<file path="config.mk">
export PLATFORM = asap7
export DESIGN_NAME = eth_proto_tx_arb
export DESIGN_NICKNAME = d
export VERILOG_FILES = /design/src/rtl/eth_proto_tx_arb.sv
export SDC_FILE = /design/constraint.sdc
export NUM_CORES = 1
export LEC_CHECK = 0
export BUFFER_PORTS_ARGS = -buffer_cell BUFx4_ASAP7_75t_R
export CAP_MARGIN = 20
export CORE_MARGIN = 2
export CORE_UTILIZATION = 53
export CORNER = TC
export CTS_CLUSTER_SIZE = 30
export DETAILED_ROUTE_END_ITERATION = 16
export MAX_ROUTING_LAYER = M5
export PLACE_DENSITY = 0.86
export SLEW_MARGIN = 0
export SYNTH_ARGS = -nofsm -noshare
export SYNTH_HDL_FRONTEND = slang
export SYNTH_SLANG_ARGS = --single-unit
</file>
<file path="constraint.sdc">
# times in ps, capacitances in fF
create_clock -name clk -period 330 [get_ports clk]
set_input_delay 16.5 -clock clk [delete_from_list [all_inputs] [get_ports clk]]
set_output_delay 16.5 -clock clk [all_outputs]
set_load 3 [all_outputs]
</file>
<file path="src/rtl/eth_proto_tx_arb.sv">
// Frame-atomic round-robin arbiter merging N_CH protocol byte streams onto one MAC TX port.
// Adds a programmable inter-frame gap and aborts a frame whose granted sender underruns.
module eth_proto_tx_arb #(
    parameter int N_CH        = 4,
    parameter int DATA_W      = 8,
    parameter int IFG_CYCLES  = 12,
    parameter int UNDERRUN_TO = 64
) (
    input  logic                    clk,
    input  logic                    rst,
    input  logic [N_CH-1:0]         ch_valid_i,
    input  logic [N_CH*DATA_W-1:0]  ch_data_i,
    input  logic [N_CH-1:0]         ch_last_i,
    output logic [N_CH-1:0]         ch_ack_o,
    output logic                    mac_tx_valid_o,
    output logic [DATA_W-1:0]       mac_tx_data_o,
    output logic                    mac_tx_last_o,
    input  logic                    mac_tx_ack_i,
    output logic                    mac_tx_abort_o,
    output logic [$clog2(N_CH)-1:0] grant_o,
    output logic                    busy_o
);
    localparam int GNT_W  = $clog2(N_CH);
    localparam int GAP_W  = (IFG_CYCLES > 0) ? $clog2(IFG_CYCLES + 1) : 1;
    localparam int URUN_W = $clog2(UNDERRUN_TO + 1);
    localparam logic [GAP_W-1:0]  GAP_LAST = (IFG_CYCLES > 0) ? GAP_W'(IFG_CYCLES - 1) : '0;
    localparam logic [URUN_W-1:0] URUN_MAX = URUN_W'(UNDERRUN_TO);
    localparam logic [GNT_W-1:0]  LAST_CH  = GNT_W'(N_CH - 1);

    typedef enum logic [1:0] {
        S_IDLE = 2'd0,
        S_XFER = 2'd1,
        S_GAP  = 2'd2
    } state_t;

    state_t              r_state, w_state_next;
    logic [GNT_W-1:0]    r_grant, w_grant_next;
    logic [GNT_W-1:0]    r_rr_ptr, w_rr_ptr_next;
    logic [GAP_W-1:0]    r_gap_cnt, w_gap_cnt_next;
    logic [URUN_W-1:0]   r_urun_cnt, w_urun_cnt_next;

    logic [DATA_W-1:0]   w_ch_data [N_CH];
    logic                w_arb_hit;
    logic [GNT_W-1:0]    w_arb_idx;
    logic [GNT_W:0]      w_arb_sum;
    logic                w_in_xfer;
    logic                w_g_valid;
    logic                w_g_last;
    logic [URUN_W-1:0]   w_urun_inc;
    logic                w_urun_hit;
    logic                w_frame_end;
    logic [GNT_W-1:0]    w_rr_adv;

    for (genvar gi = 0; gi < N_CH; gi++) begin : g_chan
        assign w_ch_data[gi] = ch_data_i[gi*DATA_W +: DATA_W];
        assign ch_ack_o[gi]  = w_in_xfer & mac_tx_ack_i & (r_grant == GNT_W'(gi));
    end

    // First requester at or above rr_ptr, wrapping; the offset walk handles non-power-of-2 N_CH.
    always_comb begin
        w_arb_hit = 1'b0;
        w_arb_idx = r_rr_ptr;
        w_arb_sum = '0;
        for (int i = 0; i < N_CH; i++) begin
            w_arb_sum = {1'b0, r_rr_ptr} + (GNT_W+1)'(i);
            if (w_arb_sum >= (GNT_W+1)'(N_CH)) begin
                w_arb_sum = w_arb_sum - (GNT_W+1)'(N_CH);
            end
            if (!w_arb_hit && ch_valid_i[w_arb_sum[GNT_W-1:0]]) begin
                w_arb_hit = 1'b1;
                w_arb_idx = w_arb_sum[GNT_W-1:0];
            end
        end
    end

    assign w_in_xfer  = (r_state == S_XFER);
    assign w_g_valid  = ch_valid_i[r_grant];
    assign w_g_last   = ch_last_i[r_grant];
    assign w_urun_inc = (r_urun_cnt == URUN_MAX) ? r_urun_cnt : r_urun_cnt + 1'b1;
    assign w_urun_hit = w_in_xfer & ~w_g_valid & (w_urun_inc == URUN_MAX);
    assign w_rr_adv   = (r_grant == LAST_CH) ? '0 : r_grant + 1'b1;

    always_comb begin
        w_state_next    = r_state;
        w_grant_next    = r_grant;
        w_rr_ptr_next   = r_rr_ptr;
        w_gap_cnt_next  = r_gap_cnt;
        w_urun_cnt_next = r_urun_cnt;
        w_frame_end     = 1'b0;
        case (r_state)
            S_IDLE: begin
                if (w_arb_hit) begin
                    w_state_next    = S_XFER;
                    w_grant_next    = w_arb_idx;
                    w_urun_cnt_next = '0;
                end
            end
            S_XFER: begin
                if (w_g_valid) begin
                    w_urun_cnt_next = '0;
                    w_frame_end     = mac_tx_ack_i & w_g_last;
                end else begin
                    w_urun_cnt_next = w_urun_inc;
                    w_frame_end     = w_urun_hit;
                end
                if (w_frame_end) begin
                    w_rr_ptr_next   = w_rr_adv;
                    w_urun_cnt_next = '0;
                    w_gap_cnt_next  = '0;
                    w_state_next    = (IFG_CYCLES > 0) ? S_GAP : S_IDLE;
                end
            end
            S_GAP: begin
                if (r_gap_cnt >= GAP_LAST) begin
                    w_state_next   = S_IDLE;
                    w_gap_cnt_next = '0;
                end else begin
                    w_gap_cnt_next = r_gap_cnt + 1'b1;
                end
            end
            default: w_state_next = S_IDLE;
        endcase
    end

    always_ff @(posedge clk) begin
        if (rst) begin
            r_state    <= S_IDLE;
            r_grant    <= '0;
            r_rr_ptr   <= '0;
            r_gap_cnt  <= '0;
            r_urun_cnt <= '0;
        end else begin
            r_state    <= w_state_next;
            r_grant    <= w_grant_next;
            r_rr_ptr   <= w_rr_ptr_next;
            r_gap_cnt  <= w_gap_cnt_next;
            r_urun_cnt <= w_urun_cnt_next;
        end
    end

    // Data is forced to zero outside XFER so the MAC never sees stale channel bytes.
    assign mac_tx_valid_o = w_in_xfer & w_g_valid;
    assign mac_tx_data_o  = w_in_xfer ? w_ch_data[r_grant] : '0;
    assign mac_tx_last_o  = w_in_xfer & w_g_last;
    assign mac_tx_abort_o = w_urun_hit;
    assign grant_o        = r_grant;
    assign busy_o         = (r_state != S_IDLE);

endmodule
</file>
<file path="asap7_excerpts/config.mk">
# From asap7/config.mk (excerpt)
# The design's config.mk overrides what is set with ?=.
export DONT_USE_CELLS          = *x1p*_ASAP7* *xp*_ASAP7*
export DONT_USE_CELLS          += SDF* ICG*
export IO_PLACER_H             ?= M4
export IO_PLACER_V             ?= M5
export MIN_ROUTING_LAYER       ?= M2
export MIN_CLK_ROUTING_LAYER   ?= M4
export MAX_ROUTING_LAYER       ?= M7
</file>
<file path="asap7_excerpts/tech.lef">
# From asap7/lef/asap7_tech_1x_201209.lef (excerpt)
LAYER M2
  TYPE ROUTING ;
  DIRECTION HORIZONTAL ;
  WIDTH 0.018 ;
  PITCH 0.045 0.036 ;
END M2
LAYER M3
  TYPE ROUTING ;
  DIRECTION VERTICAL ;
  PITCH 0.036 ;
  WIDTH 0.018 ;
END M3
LAYER M4
  TYPE ROUTING ;
  DIRECTION HORIZONTAL ;
  PITCH 0.048 ;
  WIDTH 0.024 ;
END M4
LAYER M5
  TYPE ROUTING ;
  DIRECTION VERTICAL ;
  PITCH 0.048 ;
  WIDTH 0.024 ;
END M5
LAYER M6
  TYPE ROUTING ;
  DIRECTION HORIZONTAL ;
  PITCH 0.064 ;
  WIDTH 0.032 ;
END M6
LAYER M7
  TYPE ROUTING ;
  DIRECTION VERTICAL ;
  PITCH 0.064 ;
  WIDTH 0.032 ;
  TYPE ROUTING ;
  DIRECTION VERTICAL ;
END M7
# From asap7/lef/asap7sc7p5t_28_R_1x_220121a.lef (excerpt)
SITE asap7sc7p5t
  CLASS CORE ;
  SIZE 0.054 BY 0.270 ;
END asap7sc7p5t
</file>
<file path="asap7_excerpts/setRC.tcl">
# From asap7/setRC.tcl (excerpt)
# Resistance in kohm and capacitance in fF, per um of wire. Final timing uses extracted values instead.
set_layer_rc -layer M2 -resistance 4.62311E-02 -capacitance 1.84542E-01
set_layer_rc -layer M3 -resistance 3.63251E-02 -capacitance 1.53955E-01
set_layer_rc -layer M4 -resistance 2.03083E-02 -capacitance 1.89434E-01
set_layer_rc -layer M5 -resistance 1.93005E-02 -capacitance 1.71593E-01
set_layer_rc -layer M6 -resistance 1.18619E-02 -capacitance 1.76146E-01
set_layer_rc -layer M7 -resistance 1.25311E-02 -capacitance 1.47030E-01
set_wire_rc -signal -resistance 3.23151E-02 -capacitance 1.73323E-01
set_wire_rc -clock -resistance 5.13971E-02 -capacitance 1.44549E-01
</file>
<file path="asap7_excerpts/cells.lib">
/* An excerpt, not the whole library; the values are those that the flow read. It holds, for a
   selection of cell families, the type with the most instances after synthesis (run 1). Some cells
   of the worst setup path after layout (run 1) are included. Delay tables are given for some arcs
   of that path, cut to the rows and columns near its slews and loads. The other tables are samples,
   cut to their first index points. All files have the units and conditions of the first. Everything
   else is left out. */
/* asap7/lib/NLDM/asap7sc7p5t_AO_RVT_TT_nldm_211120.lib.gz */
library (asap7sc7p5t_AO_RVT_TT_nldm_211120) {
  delay_model : table_lookup;
  capacitive_load_unit (1,ff);
  leakage_power_unit : "1pW";
  time_unit : "1ps";
  voltage_unit : "1V";
  nom_temperature : 25;
  nom_voltage : 0.7;
  operating_conditions (PVT_0P7V_25C) {
    process : 1;
    temperature : 25;
    voltage : 0.7;
  }
  lu_table_template (delay_template_7x7_x1) {
    variable_1 : input_net_transition;
    variable_2 : total_output_net_capacitance;
  }
  cell (AO21x1_ASAP7_75t_R) {
    area : 0.08748;
    leakage_power () {
      value : 121.333;
    }
    pin (Y) {
      direction : output;
      function : "(A1 * A2) + (B)";
    }
    pin (A1) {
      direction : input;
      capacitance : 0.556025;
    }
    pin (A2) {
      direction : input;
      capacitance : 0.57002;
    }
    pin (B) {
      direction : input;
      capacitance : 0.570737;
    }
  }
  cell (AOI211x1_ASAP7_75t_R) {
    area : 0.17496;
    pin (Y) {
      direction : output;
      function : "(!A1 * !B * !C) + (!A2 * !B * !C)";
      timing () {
        related_pin : "A1";
        timing_sense : negative_unate;
        timing_type : combinational;
        cell_fall (delay_template_7x7_x1) {
          index_1 ("40, 80, 160");
          index_2 ("1.44, 2.88, 5.76, 11.52");
          values ( \
            "26.6168, 35.3856, 51.9213, 84.6802", \
            "33.9003, 43.6982, 61.5834, 94.1099", \
            "44.6238, 56.7096, 77.6591, 113.594" \
          );
        }
      }
    }
    pin (A1) {
      direction : input;
      capacitance : 0.821352;
    }
    pin (A2) {
      direction : input;
      capacitance : 0.905058;
    }
    pin (B) {
      direction : input;
      capacitance : 0.880672;
    }
    pin (C) {
      direction : input;
      capacitance : 0.96419;
    }
  }
}
/* asap7/lib/NLDM/asap7sc7p5t_INVBUF_RVT_TT_nldm_220122.lib.gz */
library (asap7sc7p5t_INVBUF_RVT_TT_nldm_211120) {
  lu_table_template (delay_template_7x7_x1) {
    variable_1 : input_net_transition;
    variable_2 : total_output_net_capacitance;
  }
  cell (BUFx4_ASAP7_75t_R) {
    area : 0.10206;
    pin (Y) {
      direction : output;
      function : "A";
      timing () {
        related_pin : "A";
        timing_sense : positive_unate;
        timing_type : combinational;
        cell_rise (delay_template_7x7_x1) {
          index_1 ("5, 10, 20");
          index_2 ("2.88, 5.76");
          values ( \
            "23.7587, 27.5835", \
            "25.4088, 29.4016", \
            "28.9771, 32.7854" \
          );
        }
      }
    }
    pin (A) {
      direction : input;
      capacitance : 0.538751;
    }
  }
  cell (INVx1_ASAP7_75t_R) {
    area : 0.04374;
    leakage_power () {
      value : 51.1588;
    }
    pin (Y) {
      direction : output;
      function : "!A";
    }
    pin (A) {
      direction : input;
      capacitance : 0.619928;
    }
  }
  cell (INVx2_ASAP7_75t_R) {
    area : 0.05832;
    pin (Y) {
      direction : output;
      function : "!A";
      timing () {
        related_pin : "A";
        timing_sense : negative_unate;
        timing_type : combinational;
        cell_rise (delay_template_7x7_x1) {
          index_1 ("10, 20, 40, 80");
          index_2 ("1.44, 2.88, 5.76");
          values ( \
            "8.27935, 11.1874, 16.9408", \
            "11.0707, 14.8192, 20.7805", \
            "14.8689, 20.0835, 27.8112", \
            "20.0249, 27.2426, 38.1003" \
          );
        }
      }
    }
    pin (A) {
      direction : input;
      capacitance : 1.19281;
    }
  }
}
/* asap7/lib/NLDM/asap7sc7p5t_SEQ_RVT_TT_nldm_220123.lib */
library (asap7sc7p5t_SEQ_RVT_TT_nldm_220123) {
  lu_table_template (delay_template_7x7) {
    variable_1 : input_net_transition;
    variable_2 : total_output_net_capacitance;
  }
  power_lut_template (passive_power_template_7x1) {
    variable_1 : input_transition_time;
  }
  cell (DFFHQNx1_ASAP7_75t_R) {
    area : 0.2916;
    leakage_power () {
      value : 229.737;
    }
    pin (QN) {
      direction : output;
      function : "IQN";
    }
    pin (CLK) {
      direction : input;
      capacitance : 0.474736;
      internal_power () {
        when : "(!D * !QN)";
        fall_power (passive_power_template_7x1) {
          index_1 ("5, 10, 20");
          values ( \
            "0.573837, 0.570405, 0.564506" \
          );
        }
      }
    }
    pin (D) {
      direction : input;
      capacitance : 0.558822;
    }
    ff (IQN,IQNN) {
      clocked_on : "CLK";
      next_state : "!D";
    }
  }
  cell (DFFHQNx2_ASAP7_75t_R) {
    area : 0.30618;
    pin (QN) {
      direction : output;
      function : "IQN";
      timing () {
        related_pin : "CLK";
        timing_sense : non_unate;
        timing_type : rising_edge;
        cell_fall (delay_template_7x7) {
          index_1 ("10, 20, 40, 80");
          index_2 ("2.88, 5.76");
          values ( \
            "64.7409, 74.138", \
            "68.0518, 77.445", \
            "73.7106, 83.1076", \
            "81.5261, 90.9239" \
          );
        }
      }
    }
    pin (CLK) {
      direction : input;
      capacitance : 0.474859;
    }
    pin (D) {
      direction : input;
      capacitance : 0.559029;
    }
    ff (IQN,IQNN) {
      clocked_on : "CLK";
      next_state : "!D";
    }
  }
}
/* asap7/lib/NLDM/asap7sc7p5t_SIMPLE_RVT_TT_nldm_211120.lib.gz */
library (asap7sc7p5t_SIMPLE_RVT_TT_nldm_211120) {
  lu_table_template (delay_template_7x7_x1) {
    variable_1 : input_net_transition;
    variable_2 : total_output_net_capacitance;
  }
  power_lut_template (power_template_7x7_x1) {
    variable_1 : input_transition_time;
    variable_2 : total_output_net_capacitance;
  }
  cell (AND2x2_ASAP7_75t_R) {
    area : 0.08748;
    leakage_power () {
      value : 149.786;
    }
    pin (Y) {
      direction : output;
      function : "(A * B)";
      internal_power () {
        related_pin : "B";
        rise_power (power_template_7x7_x1) {
          index_1 ("5, 10");
          index_2 ("1.44, 2.88, 5.76");
          values ( \
            "0.175097, 0.183024, 0.191141", \
            "0.171715, 0.179555, 0.187858" \
          );
        }
      }
    }
    pin (A) {
      direction : input;
      capacitance : 0.483326;
    }
    pin (B) {
      direction : input;
      capacitance : 0.526322;
    }
  }
  cell (OR3x1_ASAP7_75t_R) {
    area : 0.08748;
    pin (Y) {
      direction : output;
      function : "(A) + (B) + (C)";
      timing () {
        related_pin : "B";
        timing_sense : positive_unate;
        timing_type : combinational;
        cell_fall (delay_template_7x7_x1) {
          index_1 ("40, 80");
          index_2 ("0.72, 1.44, 2.88");
          values ( \
            "35.4464, 39.0772, 45.0603", \
            "42.1911, 46.0072, 52.2006" \
          );
        }
      }
    }
    pin (A) {
      direction : input;
      capacitance : 0.591509;
    }
    pin (B) {
      direction : input;
      capacitance : 0.553062;
    }
    pin (C) {
      direction : input;
      capacitance : 0.553348;
    }
  }
}
</file>
* The excerpt's cells in the synthesized netlist (run 1)
Cells by type:
- AND2x2 | count 24, area 2.100 µm²
- AO21x1 | count 20, area 1.750 µm²
- INVx1 | count 20, area 0.875 µm²
- DFFHQNx1 | count 17, area 4.957 µm²
- OR3x1 | count 6, area 0.525 µm²
- AOI211x1 | count 3, area 0.525 µm²
- other types (24) | count 128, area 14.070 µm²
- all cells | count 218, area 24.801 µm²

* Worst setup path after layout (run 1), arc by arc
Extracted parasitics: loads include the wires, and delays are computed at the effective capacitance, not at the whole load.
Start of the path: path type register -> output, launch clock arrival 46.0 ps
Arc by arc:
- DFFHQNx2 | arc CLK->QN, edges rise->fall, wire delay to the input 0.0 ps, input transition 33.2 ps, fanout 6, output load 4.87 fF, cell delay 78.0 ps, output arrival 124.0 ps
- INVx2 | arc A->Y, edges fall->rise, wire delay to the input 0.7 ps, input transition 39.6 ps, fanout 6, output load 5.34 fF, cell delay 26.4 ps, output arrival 151.1 ps
- BUFx3 | arc A->Y, edges rise->rise, wire delay to the input 0.2 ps, input transition 32.6 ps, fanout 20, output load 13.92 fF, cell delay 40.2 ps, output arrival 191.5 ps
- AOI211x1 | arc A1->Y, edges rise->fall, wire delay to the input 0.3 ps, input transition 47.8 ps, fanout 5, output load 3.02 fF, cell delay 37.7 ps, output arrival 229.5 ps
- OR3x1 | arc B->Y, edges fall->fall, wire delay to the input 0.1 ps, input transition 52.0 ps, fanout 1, output load 0.71 fF, cell delay 37.4 ps, output arrival 267.1 ps
- INVx1 | arc A->Y, edges fall->rise, wire delay to the input 0.1 ps, input transition 12.5 ps, fanout 1, output load 0.58 fF, cell delay 8.8 ps, output arrival 275.9 ps
- BUFx4 | arc A->Y, edges rise->rise, wire delay to the input 0.0 ps, input transition 9.2 ps, fanout 1, output load 3.53 fF, cell delay 25.8 ps, output arrival 301.8 ps
End of the path: arrival 302.4 ps, required time 313.5 ps, slack 11.1 ps

==> results of run 1 <==
-- worst max-delay path: cells and delay by family (launching register included) --
family / cells / cell delay [ps]
buffers and inverters: 4 / 101
AO/OA/AOI/OAI: 1 / 38
AND/OR/NAND/NOR: 1 / 37
flip-flops: 1 / 78
-- report_power, final --
group / leakage, nW / total (W) / internal [W] / switching [W]
sequential: 3.81 / 0.0000697 / 0.0000656 / 0.00000410
combinational: 26.5 / 0.000125 / 0.0000686 / 0.0000560
clock: 0.512 / 0.0000422 / 0.0000220 / 0.0000201
total: 30.8 / 0.000236 / 0.000156 / 0.0000802
-- routing by layer --
layer | routed length, um | global-route usage [%]
M7 | 0 | -
M2 | 204 | 11.5
M4 | 101 | 4.58
M6 | 0 | -
M3 | 264 | 10.9
M5 | 40 | 2.97
-- repair_timing --
item                       in CTS  in global routing
hold buffers                    1                  0
setup buffers                   0                  3
pin swaps                       0                  0
resized for setup               2                  0
setup endpoints to repair       9                  9
hold endpoints to repair        2                  0
-- final timing paths --
kind / cells after the start / to / slack [ps] / start
worst min-delay path: 3 / r_state[0]$_SDFFE_PP0P_ / 3 / rst
worst max-delay path: 6 / mac_tx_valid_o / 11 / grant_o[0]$_SDFFE_PP0P_
worst min register to register: 3 / r_urun_cnt[6]$_SDFFE_PP0P_ / 77 / r_urun_cnt[6]$_SDFFE_PP0P_
worst max register to register: 5 / r_gap_cnt[1]$_SDFFE_PP0P_ / 21 / r_urun_cnt[4]$_SDFFE_PP0P_
-- area by class of cell --
type	instances	area [um2]
inverters	20	0.889
fillers	233	11.3
multi-input cells	164	17.7
clock buffers	4	0.423
flip-flops and latches	17	4.97
well taps	48	1.40
repair buffers	71	7.07
-- per-stage QoR --
stage / area, um2 / std cells / power [W]
2_1_floorplan: 24.8 / 218 / 0.000161
3_3_place_gp: 31.6 / 316 / 0.000193
3_5_place_dp: 31.6 / 316 / 0.000194
4_1_cts: 32.1 / 321 / 0.000234
5_1_grt: 32.4 / 324 / 0.000244
6_report: 32.4 / 324 / 0.000236
-- cell usage after synthesis, drive strengths merged --
master / count
OR2: 11
AND3: 8
BUF: 17
AOI22: 2
OR5: 1
OR3: 6
INV: 20
AND2: 24
AOI21: 2
XOR2: 1
NOR2: 13
AO32: 2
OR4: 1
AO211: 5
AOI221: 3
AND5: 3
OA211: 16
DFFHQN: 17
AOI211: 3
AO21: 20
XNOR2: 1
NAND2: 7
AND4: 9
NAND3: 1
OAI21: 3
OA21: 15
AO221: 7
-- state kept, by name (all words and copies together) (netlist names) --
name,count
grant_o,2
r_gap_cnt,4
r_rr_ptr,2
r_state,2
r_urun_cnt,7
-- logic make-up (layout without fill, tap and decap cells) --
kind of cell	count (synthesis)	after routing	share of synthesized area (%)
AND/OR/NAND/NOR	84	84	31.0
buffers and inverters	37	95	8.82
AO/OA/AOI/OAI	78	78	38.9
XOR/XNOR	2	2	1.29
flip-flops	17	17	20.0
==> impl_metrics.tcl, run 1 <==
set metrics [dict create \
    drv_cap 0 \
    start_util_pct 56.7 \
    final_cell_mix "60 x BUFx4, 24 x AND2x2, 20 x AO21x1" \
    cts_sinks 17 \
    post_drt_wl_per_cell_um 1.88 \
    hpwlAfterDp_um 504 \
    drt_iter0_markers 58 \
    gp_congestion 0.616 \
    startpoint_type "flip-flop" \
    slew_viol_final 0 \
    finClkSkew_ps 4.86 \
    cts_made_buffers 3 \
    slew_headroom_pct 67.1 \
    final_common_cell "BUFx4" \
    std_cell_rows 24 \
    endpoint_kind "output pin" \
    grt_max_degree 24 \
    via_per_inst 6.86 \
    p_leak_nw 30.8 \
    diodes 0 \
    fin_ws_ps 11.1 \
    slowest_stage "DFFHQNx2" \
    port_buffers 60 \
    cts_buffer_depth 2 \
    drtAntennaViolNets 0 \
    hold_class "in2reg" \
    clkTransAtPathRegs_ps 33 \
    tightest_slew_ps 105 \
    grt_pass1_wl_um 957 \
    clock_latency_ps 46 \
    synth_cell_type_count 30 \
    postRouteWirelength_um 610 \
    htree_num_levels 1 \
    netlist_instances 218 \
    synth_top_area_share_pct 20.0 \
    grt_use_total_pct 7.88 \
    min_period_ps 319 \
    die_area_um2 118 \
    min_period_over_period_pct 96.6 \
    yosys.area.top_type "DFFHQNx1" \
    synth_area_leaders "DFFHQNx1 20%, AND2x2 8.5%, OA211x2 7.5%" \
    ys_ff_latch 17 \
    cp.arrival_ps 302 \
    die_h_um 10.8 \
    cts_tree "done" \
    fmax_mhz 3140 \
    ys_seq_area_share_pct 20.0 \
    crit_required_ps 314 \
    yosys_warnings 1 \
    synth_area_um2 24.8 \
    fin_nets 320 \
    io_pins 61 \
    place_ws_ps 15.0 \
    root_buffer "BUFx2" \
    setup_viol 0 \
    coreArea_um2 43.7 \
    vias 2222 \
    cp_max_fo 20 \
    status "complete, no violations" \
    grt_overflow 0 \
    syn-num-nets 261 \
    drive_gt1_share_pct 56.2 \
    powerDensity_nw_per_um2 7300 \
    holdWs_ps 2.89 \
    path_class "reg2out" \
    area_growth_pct 30.7 \
    ir_drop_mv 1.90 \
    dr.pass1.iters 3 \
    max_stage_delay_ps 78 \
    remaining_drc_errors 0 \
    grt_pass1_vias 2050 \
    utilization_pct 74.1 \
    die_x_um 10.8 \
    worstPathCellList "INVx2 > BUFx3 > AOI211x1 > OR3x1 > INVx1 > BUFx4" \
    final_hold_viol_count 0 \
    fin_setup_tns_ps 0 \
    synth_area_per_cell_um2 0.114 \
]
No activity file was read; power rests on OpenSTA's default activity.
==> run 2: changes to the inputs <==
SETUP_SLACK_MARGIN = 30.0   (was unset)
==> run 2 against run 1 <==
Compared with the run above: clock skew up 0.56 ps; wire length is 8.5% higher; via count rose by 3.6%; count of clock-buffer cells in the layout stayed put; design area rose by 4.4%; hold slack got worse by 0.65 ps; critical path depth unchanged; maximum frequency grew 5.4%; register-to-register slack improved by 13 ps; sequential power rose by 0.9%; sequential share of layout area shrank 0.64 points; total power up 6.0%; largest power group unchanged; highest routed layer unchanged.
==> impl_metrics.tcl, run 2 (synthesis gave the netlist of run 1 again) <==
set metrics [dict create \
    placed_cell_area_um2 31.6 \
    cp.arrival_ps 286 \
    min_period_over_period_pct 91.7 \
    grt_overflow 0 \
    finClkSkew_ps 5.42 \
    post_drt_wl_per_cell_um 2.00 \
    std_cell_rows 24 \
    drtAntennaViolNets 0 \
    die_area_um2 118 \
    hold_class "in2reg" \
    cts_sinks 17 \
    top_regs "r_urun_cnt (7), r_gap_cnt (4)" \
    gp_congestion 0.616 \
    port_buffers 60 \
    holdWs_ps 2.24 \
    via_per_inst 6.95 \
    powerDensity_nw_per_um2 7410 \
    p_leak_nw 33.5 \
    fin_nets 327 \
    remaining_drc_errors 0 \
    slew_viol_final 0 \
    grt_max_degree 24 \
    instances_no_fill 331 \
    dp.cells 316 \
    die_x_um 10.8 \
    tightest_slew_ps 104 \
    setup_viol 0 \
    drv_cap 0 \
    largest_register_ffs 7 \
    coreArea_um2 43.7 \
    final_cell_mix "53 x BUFx4, 24 x AND2x2, 20 x AO21x1" \
    grt_pass1_vias 2115 \
    io_pins 61 \
    design_area_um2 33.8 \
    drive_gt1_share_pct 57.6 \
    root_buffer "BUFx2" \
    place_ws_ps 15.0 \
    cts_made_buffers 3 \
    final_common_cell "BUFx4" \
    dr.pass1.iters 4 \
    status "complete, no violations" \
    htree_num_levels 1 \
    vias 2301 \
    ir_drop_mv 1.88 \
    endpoint_kind "output pin" \
    fin_setup_tns_ps 0 \
    path_class "reg2out" \
    drt_iter0_markers 43 \
    hpwlAfterDp_um 504 \
    cp_max_fo 7 \
    regMostFlops "r_urun_cnt" \
    fmax_mhz 3310 \
    crit_required_ps 314 \
    grt_use_total_pct 8.24 \
    min_period_ps 302 \
    diodes 0 \
    clock_latency_ps 47 \
    start_util_pct 56.7 \
    fin_ws_ps 27.5 \
    clkTransAtPathRegs_ps 34 \
    slew_headroom_pct 67.5 \
    rsz0062_at_grt "yes" \
    area_growth_pct 36.4 \
    startpoint_type "flip-flop" \
    cts_buffer_depth 2 \
    postRouteWirelength_um 662 \
    final_hold_viol_count 0 \
    cts_tree "done" \
    die_h_um 10.8 \
    grt_pass1_wl_um 998 \
]
run 2: worst paths after layout:
| path | startpoint | end | slack (ps) | cells after the start |
|---|---|---|---|---|
| worst min-delay path | rst | r_state[0]$_SDFFE_PP0P_ | 2 | 3 |
| worst max-delay path | grant_o[0]$_SDFFE_PP0P_ | mac_tx_data_o[7] | 28 | 6 |
| worst max register to register | r_urun_cnt[4]$_SDFFE_PP0P_ | r_rr_ptr[0]$_SDFFE_PP0P_ | 34 | 6 |
| worst min register to register | r_urun_cnt[6]$_SDFFE_PP0P_ | r_urun_cnt[6]$_SDFFE_PP0P_ | 77 | 3 |
run 2: cell type report:
cell class / instances / area (um2)
clock buffer: 4 / 0.423
fill: 199 / 9.91
inverter: 20 / 0.904
multi-input combinational: 164 / 17.8
sequential: 17 / 4.97
tap: 48 / 1.40
timing repair buffer: 78 / 8.30
run 2: power breakdown:
part | internal [W] | switching, W | total (W) | leakage, nW
Sequential | 0.0000656 | 0.00000469 | 0.0000703 | 3.81
Combinational | 0.0000781 | 0.0000599 | 0.000138 | 29.2
Clock | 0.0000220 | 0.0000204 | 0.0000424 | 0.512
Total | 0.000166 | 0.0000850 | 0.000251 | 33.5
run 2: what timing repair did:
item / CTS / global route
hold buffers: 1 / 0
hold endpoints to repair: 2 / 0
setup buffers: 7 / 1
gates cloned: 1 / 1
gates resized for setup: 16 / 11
pin swaps: 1 / 3
setup endpoints to repair: 19 / 10
run 2: per-layer routing:
| metal | up-vias | wire length, um | track usage (%) |
|---|---|---|---|
| M7 | - | 0 | - |
| M4 | 35 | 109 | 4.58 |
| M1 | 921 | - | - |
| M2 | 1160 | 211 | 11.8 |
| M3 | 185 | 304 | 11.9 |
| M6 | 0 | 0 | - |
| M5 | 0 | 37 | 2.86 |
run 2: metrics by stage:
stage / util [%] / power [W]
6_report: 77.3 / 0.000251
5_1_grt: 77.3 / 0.000258
4_1_cts: 75.9 / 0.000244
3_5_place_dp: 72.3 / 0.000194
3_3_place_gp: 72.3 / 0.000193
2_1_floorplan: - / 0.000161
run 2: worst max-delay path, stage by stage (launching register included):
cell	delay, ps
DFFHQNx2	85
BUFx6f	30
AND2x2	22
AO21x1	22
OR2x2	22
OA211x2	36
BUFx4f	22
